[src/rtl/range_frame_feeder.sv]
// -----------------------------------------------------------------------------
// range_frame_feeder
//
// Upstream stage of the range finder. Collects one complete frame of samples
// over a valid/ready handshake into a local buffer, then replays the frame as
// a gap-free burst on the range finder's data/go/finish interface. go marks
// the first replayed sample and finish marks the last one.
//
// Frames of length 1 are rejected (short_err). Frames longer than DEPTH are
// dropped up to and including their last sample (overflow_err). Both error
// flags are sticky until reset.
//
// Optional feature (macro RANGE_FEEDER_STATS_EN): adds an 8-bit wrapping
// frames_sent counter that increments on every finish strobe.
//
// Parameters:
//   WIDTH  sample width in bits
//   DEPTH  maximum frame length in samples (>= 2)
//
// Ports:
//   clock         system clock, rising edge
//   reset         synchronous, active-high reset
//   in_data       incoming sample
//   in_valid      in_data is valid this cycle
//   in_last       in_data is the final sample of its frame
//   in_ready      feeder can accept a sample this cycle
//   rf_data       sample to the range finder (0 when not streaming)
//   rf_go         first-sample strobe
//   rf_finish     last-sample strobe
//   overflow_err  sticky: a frame exceeded DEPTH samples
//   short_err     sticky: a frame of length 1 was received
//   frames_sent   (RANGE_FEEDER_STATS_EN only) count of finished frames
// -----------------------------------------------------------------------------
module range_frame_feeder #(
  parameter int WIDTH = 8,
  parameter int DEPTH = 16
) (
  input  logic             clock,
  input  logic             reset,
  input  logic [WIDTH-1:0] in_data,
  input  logic             in_valid,
  input  logic             in_last,
  output logic             in_ready,
  output logic [WIDTH-1:0] rf_data,
  output logic             rf_go,
  output logic             rf_finish,
  output logic             overflow_err,
  output logic             short_err
`ifdef RANGE_FEEDER_STATS_EN
  ,
  output logic [7:0]       frames_sent
`endif
);

  localparam int CNT_W = $clog2(DEPTH + 1);
  localparam int PTR_W = $clog2(DEPTH);

  typedef enum logic [1:0] {
    S_FILL    = 2'd0,
    S_STREAM  = 2'd1,
    S_DISCARD = 2'd2
  } state_t;

  state_t            state_q, state_d;
  logic [CNT_W-1:0]  wr_cnt_q, wr_cnt_d;
  logic [CNT_W-1:0]  len_q, len_d;
  logic [PTR_W-1:0]  rd_ptr_q, rd_ptr_d;
  logic              overflow_q, overflow_d;
  logic              short_q, short_d;

  // Frame buffer; contents are never reset.
  logic [WIDTH-1:0]  mem [DEPTH];
  logic [WIDTH-1:0]  rd_data_q;
  logic              mem_we;

  logic              accept;
  logic              last_beat;

  // in_ready depends only on state, so acceptance is derived from state
  // directly to keep the handshake free of combinational feedback.
  assign accept    = in_valid && (state_q != S_STREAM);
  assign last_beat = (state_q == S_STREAM) &&
                     (CNT_W'(rd_ptr_q) == (len_q - CNT_W'(1)));

  // ---------------------------------------------------------------------------
  // State register
  // ---------------------------------------------------------------------------
  always_ff @(posedge clock) begin
    if (reset) begin
      state_q    <= S_FILL;
      wr_cnt_q   <= '0;
      len_q      <= '0;
      rd_ptr_q   <= '0;
      overflow_q <= 1'b0;
      short_q    <= 1'b0;
    end else begin
      state_q    <= state_d;
      wr_cnt_q   <= wr_cnt_d;
      len_q      <= len_d;
      rd_ptr_q   <= rd_ptr_d;
      overflow_q <= overflow_d;
      short_q    <= short_d;
    end
  end

  // ---------------------------------------------------------------------------
  // Next-state logic
  // ---------------------------------------------------------------------------
  always_comb begin
    state_d    = state_q;
    wr_cnt_d   = wr_cnt_q;
    len_d      = len_q;
    rd_ptr_d   = rd_ptr_q;
    overflow_d = overflow_q;
    short_d    = short_q;
    mem_we     = 1'b0;

    unique case (state_q)
      S_FILL: begin
        rd_ptr_d = '0;
        if (accept) begin
          mem_we = 1'b1;
          if (in_last) begin
            if (wr_cnt_q == '0) begin
              // Single-sample frame: flag it and keep filling from slot 0.
              short_d = 1'b1;
            end else begin
              len_d    = wr_cnt_q + CNT_W'(1);
              wr_cnt_d = wr_cnt_q + CNT_W'(1);
              state_d  = S_STREAM;
            end
          end else if (wr_cnt_q == CNT_W'(DEPTH - 1)) begin
            // Buffer full and the frame keeps going: drop the rest of it.
            overflow_d = 1'b1;
            wr_cnt_d   = '0;
            state_d    = S_DISCARD;
          end else begin
            wr_cnt_d = wr_cnt_q + CNT_W'(1);
          end
        end
      end

      S_STREAM: begin
        if (last_beat) begin
          state_d  = S_FILL;
          rd_ptr_d = '0;
          wr_cnt_d = '0;
        end else begin
          rd_ptr_d = rd_ptr_q + PTR_W'(1);
        end
      end

      S_DISCARD: begin
        rd_ptr_d = '0;
        if (accept && in_last) begin
          state_d = S_FILL;
        end
      end

      default: begin
        state_d  = S_FILL;
        wr_cnt_d = '0;
        rd_ptr_d = '0;
      end
    endcase
  end

  // ---------------------------------------------------------------------------
  // Buffer: synchronous write, registered read.
  // The read address is the pointer value for the next cycle, so rd_data_q
  // already holds mem[rd_ptr_q] whenever the FSM is in STREAM. Frames are at
  // least two samples long, so slot 0 is always written before the cycle that
  // enters STREAM, and no write ever happens during STREAM.
  // ---------------------------------------------------------------------------
  always_ff @(posedge clock) begin
    if (mem_we) begin
      mem[wr_cnt_q[PTR_W-1:0]] <= in_data;
    end
    rd_data_q <= mem[rd_ptr_d];
  end

  // ---------------------------------------------------------------------------
  // Outputs
  // ---------------------------------------------------------------------------
  always_comb begin
    in_ready  = 1'b1;
    rf_data   = '0;
    rf_go     = 1'b0;
    rf_finish = 1'b0;
    if (state_q == S_STREAM) begin
      in_ready  = 1'b0;
      rf_data   = rd_data_q;
      rf_go     = (rd_ptr_q == '0);
      rf_finish = last_beat;
    end
  end

  assign overflow_err = overflow_q;
  assign short_err    = short_q;

`ifdef RANGE_FEEDER_STATS_EN
  logic [7:0] frames_sent_q;

  always_ff @(posedge clock) begin
    if (reset) begin
      frames_sent_q <= '0;
    end else if (last_beat) begin
      frames_sent_q <= frames_sent_q + 8'd1;
    end
  end

  assign frames_sent = frames_sent_q;
`endif

endmodule
[config.mk]
export PLATFORM = ihp-sg13g2
export DESIGN_NAME = range_frame_feeder
export DESIGN_NICKNAME = d
export VERILOG_FILES = /design/src/rtl/range_frame_feeder.sv
export SDC_FILE = /design/constraint.sdc
export NUM_CORES = 1
export LEC_CHECK = 0
export ABC_AREA = 1
export BUFFER_PORTS_ARGS = -buffer_cell sg13g2_buf_1
export CORE_MARGIN = 18
export CORE_UTILIZATION = 25
export DETAILED_ROUTE_END_ITERATION = 16
export SYNTH_ARGS = -nofsm -noshare
export SYNTH_HDL_FRONTEND = slang
export SYNTH_SLANG_ARGS = --single-unit
[constraint.sdc]
create_clock -name clock -period 1.3 [get_ports clock]
set_input_delay 0.13 -clock clock [delete_from_list [all_inputs] [get_ports clock]]
set_output_delay 0.13 -clock clock [all_outputs]
set_load 0.005 [all_outputs]
==> results.ini, run 1 <==
[power_and_ir_drop]
internal_power_uw = 13000
seqPwrFrac = 0.493
ir_drop_mv = 13.4
p_per_area_nw_per_um2 = 872
p_clk_frac = 0.320
netSwitchingFraction = 0.223
p_leak_uw = 2.48
p_sw_uw = 3720
pwr-share-comb = 0.187

[sta]
finClkSkew_ps = 6.69
finalHoldViolations = 0
post-route-min-period_ps = 1620
worst_pin_slew_ps = 264
rsz0062_at_grt = yes
drv_fanout = 1
slew_headroom = 0.895
fmax_mhz = 617
final_max_slew_viol_count = 0
post-route-period-util = 1.25
final-setup-viol-count = 15
setup_slack_ps = -321

[layout]
drive_gt1_frac = 0.152
syn_to_final_growth_pct = 32.7
seq_area_um2 = 7550
multi_input_area_um2 = 5860
mostFrequentLayoutCell = nand2_1
fin_area_um2 = 19100
antenna_cells = 0
nets = 1338
fillers = 3740
final_cell_mix = nand2_1 (199), tiehi (154), dfrbpq_1 (149)
fin_util = 0.335

[grt]
grt_max_degree = 17
grt_pass1_wl_um = 49000
gr-total-overflow = 0
grt.total_usage = 0.0549
grt_pass1_vias = 7397
antenna_found_initial = 0

[floorplan]
nWellTaps = 0
initial_utilization = 0.253
die_h_um = 276
rows = 63
dieWidth_um = 276
ios = 25
core-area_um2 = 57000
die-area_um2 = 76200

[synth]
syn_area_per_cell_um2 = 14.9
syn_area_um2 = 14400
ys_seq_area_frac = 0.523
ys_ff_latch = 154
synthCells = 967
synth_warnings = 1
synth.distinct_cells = 28

[flow_run]
maxCapViolCount = 0

[detailed_routing]
wl_per_cell_um = 23.9
num_vias = 7357
drtIter0Drc = 329
drtAntennaViolNets = 0
routed_wl_um = 31800
drt-pass1-iter-count = 5
drc_errors = 0
via_per_inst = 5.53

[placed_design]
globalplace.congestion = 0.466
dp_hpwl_um = 24000
place.port_buffers = 24
placed_area_um2 = 16900
dp_slack_ps = -333

[status]
status = finished, violations left
violations = max-fanout violations, negative setup slack

[min_path]
hp-class = input pin to flop

[clock_network]
clk_path_buf_depth = 3
cts-root-buf = buf_8
clk_pin_slew_ps = 30
cts_tree = done
numCtsBuffers = 49
clock_latency_ps = 370
cts.htree.levels = 5
cts_sinks = 154

[worst_setup_path]
cp.arrival_ps = 1870
cpMostUsedCell = nand3_1
slowest_stage = dfrbpq_2
max_stage_delay_ps = 200
path_class = flop to flop
cp_max_fo = 8
endpoint_kind = flop
cp-start-kind = flop
path_cells = nor2_2, nand3_1, buf_1, nand3_1, nor2b_2, nand2_2, nand2_2, nor2_2, buf_8, buf_16, buf_16, nand2b_1, nand3_1, nand2_1, nand3_1, nand2_2
crit_required_ps = 1550

-- cells in the mapped netlist --
library cell | count | area (µm²)
a21oi_1 | 57 | 517
a21oi_2 | 1 | 14.5
buf_1 | 41 | 298
buf_2 | 18 | 163
buf_4 | 6 | 87.1
buf_8 | 10 | 236
dfrbpq_1 | 154 | 7540
inv_1 | 59 | 321
inv_2 | 2 | 14.5
inv_4 | 1 | 10.9
nand2_1 | 208 | 1510
nand2_2 | 3 | 32.7
nand2b_1 | 61 | 553
nand2b_2 | 1 | 14.5
nand3_1 | 67 | 608
nand3b_1 | 1 | 12.7
nand4_1 | 29 | 316
nor2_1 | 83 | 602
nor2_2 | 5 | 54.4
nor2b_1 | 14 | 127
nor2b_2 | 2 | 25.4
nor3_1 | 3 | 27.2
nor3_2 | 1 | 16.3
nor4_1 | 2 | 21.8
o21ai_1 | 129 | 1170
or2_1 | 1 | 9.07
tiehi | 1 | 7.26
xnor2_1 | 7 | 102
-- critical path, delay by kind of cell (launching register included) --
family                 cells  cell delay (ps)
flip-flops                 1              200
buffers and inverters      4              330
AND/OR/NAND/NOR           12              960
-- routing by layer --
layer / routed length (µm) / vias to the layer above / share of wire / GRT usage
Metal1: - / 3836 / - / -
Metal2: 16500 / 3360 / 0.52 / 0.133
Metal3: 14300 / 159 / 0.45 / 0.0896
Metal4: 1010 / 2 / 0.032 / 0.00141
Metal5: 2 / - / 0.000063 / 0
-- cell type report --
| type | instances | area share |
|---|---|---|
| Clock buffer | 49 | 0.0786 |
| Sequential cell | 154 | 0.395 |
| Clock inverter | 6 | 0.00171 |
| Tie cell | 154 | 0.0584 |
| Inverter | 62 | 0.0183 |
| Timing Repair Buffer | 230 | 0.142 |
| Multi-Input combinational cell | 675 | 0.306 |
-- kinds of logic after synthesis --
group	synth area share
AOI/OAI and AO/OA	0.118
xor gates and xnor gates	0.00705
other	0.000503
and+or+nand+nor	0.273
DFF	0.523
buffers and inverters	0.0784
-- power by group through the flow --
stage	clock network, µW	logic, µW	registers [µW]
after global placement	0	2770	8250
final	5340	3120	8220
after CTS	5370	2900	8220
after detailed placement	0	2820	8270
after global routing	5600	3470	8290
after floorplan	0	1860	8110
-- stage by stage --
step | TNS, ps | power [µW] | instances | hold slack, ps
after floorplan | 0 | 9960 | 1120 | 183
after global placement | -2710 | 11000 | 1246 | 275
after detailed placement | -2920 | 11100 | 1246 | 279
after CTS | -2500 | 16500 | 1316 | 21.1
after global routing | -4760 | 17400 | 1330 | 33.1
final | -2820 | 16700 | 1330 | 20.9
-- what timing repair did --
item,4_1_cts,5_1_grt
resized for setup,16,73
pin swaps,17,41
setup endpoints to repair,34,87
endpoints found under the hold margin,6,0
cloned,0,0
setup buffers,9,22
hold buffers,7,0
-- registers in the layout (all words and copies together) (netlist names) --
register and cells:
len_q 5, mem 128, overflow_err 1, rd_data_q 8
rd_ptr_q 4, short_err 1, state_q 2, wr_cnt_q 5
-- final timing paths --
check / from / end / slack [ps] / depth (start not counted)
min reg2reg: mem[8][6] / mem[8][6] / 290 / 2
max: len_q[1] / rd_data_q[4] / -320 / 16
max reg2reg: len_q[1] / rd_data_q[4] / -320 / 16
min: in_data[0] / mem[6][0] / 20 / 3
(Power assumes the default switching activity.)
==> run 2: changes to the inputs <==
--- a/config.mk
+++ b/config.mk
@@ -10,6 +10,7 @@
 export CORE_MARGIN = 18
 export CORE_UTILIZATION = 25
 export DETAILED_ROUTE_END_ITERATION = 16
+export SETUP_SLACK_MARGIN = 0.15
 export SYNTH_ARGS = -nofsm -noshare
 export SYNTH_HDL_FRONTEND = slang
 export SYNTH_SLANG_ARGS = --single-unit
==> run 2 against run 1 <==
The run still ends with max-fanout violations, negative setup slack unresolved; register-to-register slack got worse by 20 ps; global-route usage up 0.088 points; cell count is 2.9% higher; worst hold slack better by 38 ps; setup slack got worse by 24 ps; wire length increased by 6.1%; via count grew 2.1%; first-iteration DRC count is 38% higher; die area unchanged; non-clock buffer count is 39 higher; sequential share of layout area down 3.1 points; core utilization up 2.9 points; largest cell class unchanged.
==> results.ini, run 2 (same netlist as run 1, synthesis figures left out) <==
[power_and_ir_drop]
p_per_area_nw_per_um2 = 830
netSwitchingFraction = 0.226
p_leak_uw = 2.42
ir_drop_mv = 7.09
pwr-share-comb = 0.212
p_sw_uw = 3910
p_clk_frac = 0.307
internal_power_uw = 13400
seqPwrFrac = 0.481

[detailed_routing]
num_vias = 7508
drtIter0Drc = 454
drc_errors = 0
routed_wl_um = 33800
wl_per_cell_um = 24.7
drt-pass1-iter-count = 4
via_per_inst = 5.48
drtAntennaViolNets = 0

[floorplan]
ios = 25
nWellTaps = 0
core-area_um2 = 57000
rows = 63
initial_utilization = 0.253
die_h_um = 276
dieWidth_um = 276
die-area_um2 = 76200

[sta]
finalHoldViolations = 0
rsz0062_at_grt = yes
final-setup-viol-count = 18
post-route-min-period_ps = 1650
post-route-period-util = 1.27
worst_hold_slack_ps = 59.2
fmax_mhz = 608
worst_pin_slew_ps = 256
setup_slack_ps = -345
drv_fanout = 1
finClkSkew_ps = 4.96
final_max_slew_viol_count = 0
slew_headroom = 0.898

[worst_setup_path]
crit_required_ps = 1550
max_stage_delay_ps = 190
cp-start-kind = flop
path_cells = nor2_2, nand3_1, buf_1, nand3_1, nor2b_2, nand2_2, nand3_1, buf_2, buf_2, buf_1, nor2_2, a21oi_1, nand2_1, nand3_1, nand2_1
cpMostUsedCell = nand3_1
cp.arrival_ps = 1900
startpoint = len_q[1]
path_class = flop to flop
cp_top_family = simple AND/OR/NAND/NOR gates
endpoint_kind = flop
r2r_start = len_q[1]
slowest_stage = dfrbpq_2
crit_buf_inv = 4
rrSetupSlack_ps = -350
cp_max_fo = 5

[clock_network]
cts-root-buf = buf_8
clock_latency_ps = 370
cts_tree = done
cts_sinks = 154
numCtsBuffers = 49
cts.htree.levels = 5
clk_pin_slew_ps = 30
clk_path_buf_depth = 3

[layout]
multi_input_area_um2 = 6130
fin_util = 0.365
drive_gt1_frac = 0.227
nets = 1377
antenna_cells = 0
seq_area_um2 = 7560
syn_to_final_growth_pct = 44.3
largest_register_ffs = 128
final_cell_mix = nand2_1 (154), tiehi (154), dfrbpq_1 (148)
fin_cells = 1369
fillers = 3554

[placed_design]
dp_cells = 1254
dp_hpwl_um = 24500
globalplace.congestion = 0.463
place.port_buffers = 24

[grt]
grt_pass1_wl_um = 49600
grt.total_usage = 0.0557
antenna_found_initial = 0
gr-total-overflow = 0
grt_pass1_vias = 7462
grt_max_degree = 17

[min_path]
hp-class = input pin to flop
min-delay-start = in_data[1]

[flow_run]
maxCapViolCount = 0

[status]
status = finished, violations left
violations = max-fanout violations, negative setup slack

[run 2: changes by cell type in the layout (fill, tap and decap cells not counted), moves of 8 or more]
| cell | change |
|---|---|
| buf_2 | +9 |
| buf_16 | +23 |
| nand2_2 | +45 |
| buf_4 | -16 |
| nand2_1 | -45 |
| a21oi_1 | -8 |
| nor2_2 | +9 |
| a21oi_2 | +8 |
| nor2_1 | -9 |
| buf_8 | +21 |
[run 2: path summary, 6_finish.rpt]
path / endpoint / cells past startpoint
max: rd_data_q[4] / 15
min: mem[7][1] / 3
max reg2reg: rd_data_q[4] / 15
min reg2reg: mem[4][2] / 2
[run 2: layer usage]
| layer | wire length (µm) | vias up | global-route usage |
|---|---|---|---|
| Metal1 | - | 3927 | - |
| Metal2 | 18200 | 3429 | 0.138 |
| Metal3 | 14500 | 150 | 0.0900 |
| Metal4 | 1060 | 2 | 0 |
| Metal5 | 1 | - | 0 |
[run 2: worst reg2reg max path, stage by stage, from the launching register on]
cell and delay, ps:
dfrbpq_2 190, nor2_2 80, nand3_1 110, buf_1 80, nand3_1 40, nor2b_2 140, nand2_2 130, nand3_1 150
buf_2 150, buf_2 100, buf_1 90, nor2_2 40, a21oi_1 90, nand2_1 60, nand3_1 40, nand2_1 50
[run 2: power by group through the flow]
| stage | Clock [µW] | Combinational [µW] | Sequential (µW) |
|---|---|---|---|
| 2_1_floorplan | 0 | 1880 | 8110 |
| 3_3_place_gp | 0 | 2620 | 8320 |
| 3_5_place_dp | 0 | 2670 | 8330 |
| 4_1_cts | 5330 | 3160 | 8280 |
| 5_1_grt | 5540 | 3990 | 8390 |
| 6_report | 5300 | 3650 | 8310 |
[run 2: through the flow]
stage	instance area [µm²]	power (µW)	TNS [ps]	worst slack (ps)
global placement	16800	10900	-2400	-318
detailed placement	16800	11000	-2860	-338
floorplan	15600	10000	0	33.5
finish	20800	17300	-3910	-345
global route	20800	17900	-5520	-479
CTS	19400	16800	-2640	-251
[run 2: layout make-up]
| type | instances | share of cell area |
|---|---|---|
| Sequential cell | 154 | 0.363 |
| Multi-Input combinational cell | 675 | 0.295 |
| Timing Repair Buffer | 269 | 0.197 |
| Clock buffer | 49 | 0.0723 |
| Tie cell | 154 | 0.0537 |
| Inverter | 62 | 0.0171 |
| Clock inverter | 6 | 0.00157 |
[run 2: what timing repair did]
item | 4_1_cts | 5_1_grt
setup buffers | 34 | 21
endpoints found under the hold margin | 4 | 1
pin swaps | 34 | 34
endpoints found under the setup margin | 128 | 147
hold buffers | 4 | 1
resized for setup | 119 | 145
==> run 3: changes to the inputs <==
--- a/config.mk
+++ b/config.mk
@@ -7,9 +7,12 @@
 export LEC_CHECK = 0
 export ABC_AREA = 1
 export BUFFER_PORTS_ARGS = -buffer_cell sg13g2_buf_1
+export CELL_PAD_IN_SITES_DETAIL_PLACEMENT = 0
+export CELL_PAD_IN_SITES_GLOBAL_PLACEMENT = 1
 export CORE_MARGIN = 18
 export CORE_UTILIZATION = 25
 export DETAILED_ROUTE_END_ITERATION = 16
+export PLACE_DENSITY_LB_ADDON = 0.1
 export SETUP_SLACK_MARGIN = 0.15
 export SYNTH_ARGS = -nofsm -noshare
 export SYNTH_HDL_FRONTEND = slang
==> run 3 against run 2 <==
The flow still finishes with violations (max-fanout violations, negative setup slack); combinational power rose by 7.4%; sequential power barely moved; core utilization rose by 0.95 points; critical endpoint is now rd_ptr_q[2]; largest cell class unchanged.
==> results.ini, run 3 (same netlist as run 1, synthesis figures left out) <==
[worst_setup_path]
cpMostUsedCell = buf_1
cp_max_fo = 4
path_class = flop to flop
cp_num_cells = 19
crit_buf_inv = 12
path_cells = xnor2_1, buf_2, a21oi_2, nand2b_2, nor2b_2, nand2_2, nand3_1, buf_1, buf_1, buf_1, buf_1, buf_1, buf_1, buf_2, buf_2, buf_2, buf_1, buf_1, nor2_1
crit_required_ps = 1560
ff2ff_path_depth = 19
cp-start-kind = flop
slowest_stage = dfrbpq_2
cp_top_family = buffers and inverters
max_stage_delay_ps = 200
cp.arrival_ps = 1950
endpoint_kind = flop

[sta]
post-route-min-period_ps = 1690
final_max_slew_viol_count = 0
finClkSkew_ps = 10.7
worst_pin_slew_ps = 308
finalHoldViolations = 0
post-route-period-util = 1.30
slew_headroom = 0.877
rsz0062_at_grt = yes
tns_ps = -5140
drv_fanout = 1
fmax_mhz = 592
final-setup-viol-count = 18
setup_slack_ps = -388

[detailed_routing]
routed_wl_um = 38700
drt-pass1-iter-count = 4
dr_wl_metal4_um = 484
drtAntennaViolNets = 0
via_per_inst = 5.27
wl_per_cell_um = 27.7
wl_metal3_um = 18900
drc_errors = 0
metal2Wirelength_um = 19300
drtIter0Drc = 292
num_vias = 7342

[clock_network]
numCtsBuffers = 49
cts-root-buf = buf_8
clk_path_buf_depth = 3
cts.htree.levels = 5
clk_pin_slew_ps = 30
clock_latency_ps = 380
cts_sinks = 154
cts_tree = done

[layout]
seq_area_um2 = 7550
fin_util = 0.374
drive_gt1_frac = 0.249
syn_to_final_growth_pct = 48.0
nets = 1402
antenna_cells = 0
mostFrequentLayoutCell = nand2_1
largest_register_ffs = 128
final_cell_mix = nand2_1 (169), tiehi (154), dfrbpq_1 (150)
fillers = 3729
fin_area_um2 = 21300
multi_input_area_um2 = 6160

[grt]
gr-total-overflow = 0
top_usage_layer = Metal2
antenna_found_initial = 0
grt_pass1_wl_um = 57800
grt_max_degree = 17
grt_pass1_vias = 7849
use_metal2 = 0.155
grt.metal3_usage = 0.121
grt.total_usage = 0.0683
grt_util_metal4 = 0.00107

[floorplan]
ios = 25
initial_utilization = 0.253
nWellTaps = 0
die-area_um2 = 76200
dieWidth_um = 276
core-area_um2 = 57000
rows = 63
die_h_um = 276

[power_and_ir_drop]
internal_power_uw = 13500
netSwitchingFraction = 0.231
p_per_area_nw_per_um2 = 826
p_sw_uw = 4070
seqPwrFrac = 0.472
ir_drop_mv = 16.4
design_power_total_uw = 17600
pwr-share-comb = 0.222
p_clk_frac = 0.306
p_leak_uw = 2.36

[placed_design]
placed_area_um2 = 17100
place.port_buffers = 24
dp_hpwl_um = 29100
globalplace.congestion = 0.437

[flow_run]
maxCapViolCount = 0

[min_path]
holdPathStages = 3
hp-class = input pin to flop

[status]
status = finished, violations left
violations = max-fanout violations, negative setup slack

## run 3: changes by cell type in the layout (fill, tap and decap cells not counted), sizes merged
cell	change
buf	+25
## run 3: power groups by stage
stage / logic [µW] / registers, µW / clock network (µW)
2_1_floorplan: 1880 / 8110 / 0
3_3_place_gp: 2960 / 8390 / 0
3_5_place_dp: 2940 / 8370 / 0
4_1_cts: 3610 / 8340 / 5490
5_1_grt: 4350 / 8420 / 5750
6_report: 3920 / 8310 / 5390
## run 3: per-stage QoR
stage               setup slack [ps]  hold WS [ps]  std cells
floorplan                       33.5           183       1120
global placement                -412           275       1258
detailed placement              -428           280       1258
CTS                             -281          10.3       1381
global route                    -535          25.3       1394
finish                          -388          33.6       1394
## run 3: layer usage
layer / vias up / part of all wire
Metal5: - / 0
Metal4: 0 / 0.013
Metal3: 53 / 0.49
Metal2: 3317 / 0.50
Metal1: 3972 / -
## run 3: layout make-up
type	instances	share of cell area
Clock buffer	49	0.0705
Timing Repair Buffer	294	0.216
Sequential cell	154	0.354
Multi-Input combinational cell	675	0.289
Clock inverter	6	0.00153
Inverter	62	0.0169
Tie cell	154	0.0524
## run 3: worst paths after layout
check,to,from,slack (ps)
setup / recovery,rd_ptr_q[2],len_q[1],-390
hold / removal,mem[14][6],in_data[6],30
setup reg to reg,rd_ptr_q[2],len_q[1],-390
hold reg to reg,mem[9][3],mem[9][3],280
## run 3: repair_timing
item | in CTS | in global routing
pin swaps | 49 | 40
endpoints found under the setup margin | 145 | 160
cloned | 0 | 0
hold buffers | 5 | 0
endpoints found under the hold margin | 8 | 0
resized for setup | 189 | 108
setup buffers | 63 | 13
## run 3: worst register-to-register path, stage by stage, from the launching register on
cell	delay (ps)
dfrbpq_2	200
xnor2_1	120
buf_2	100
a21oi_2	70
nand2b_2	60
nor2b_2	60
nand2_2	90
nand3_1	80
buf_1	80
buf_1	60
buf_1	70
buf_1	70
buf_1	70
buf_1	60
buf_2	70
buf_2	80
buf_2	70
buf_1	60
buf_1	60
nor2_1	30
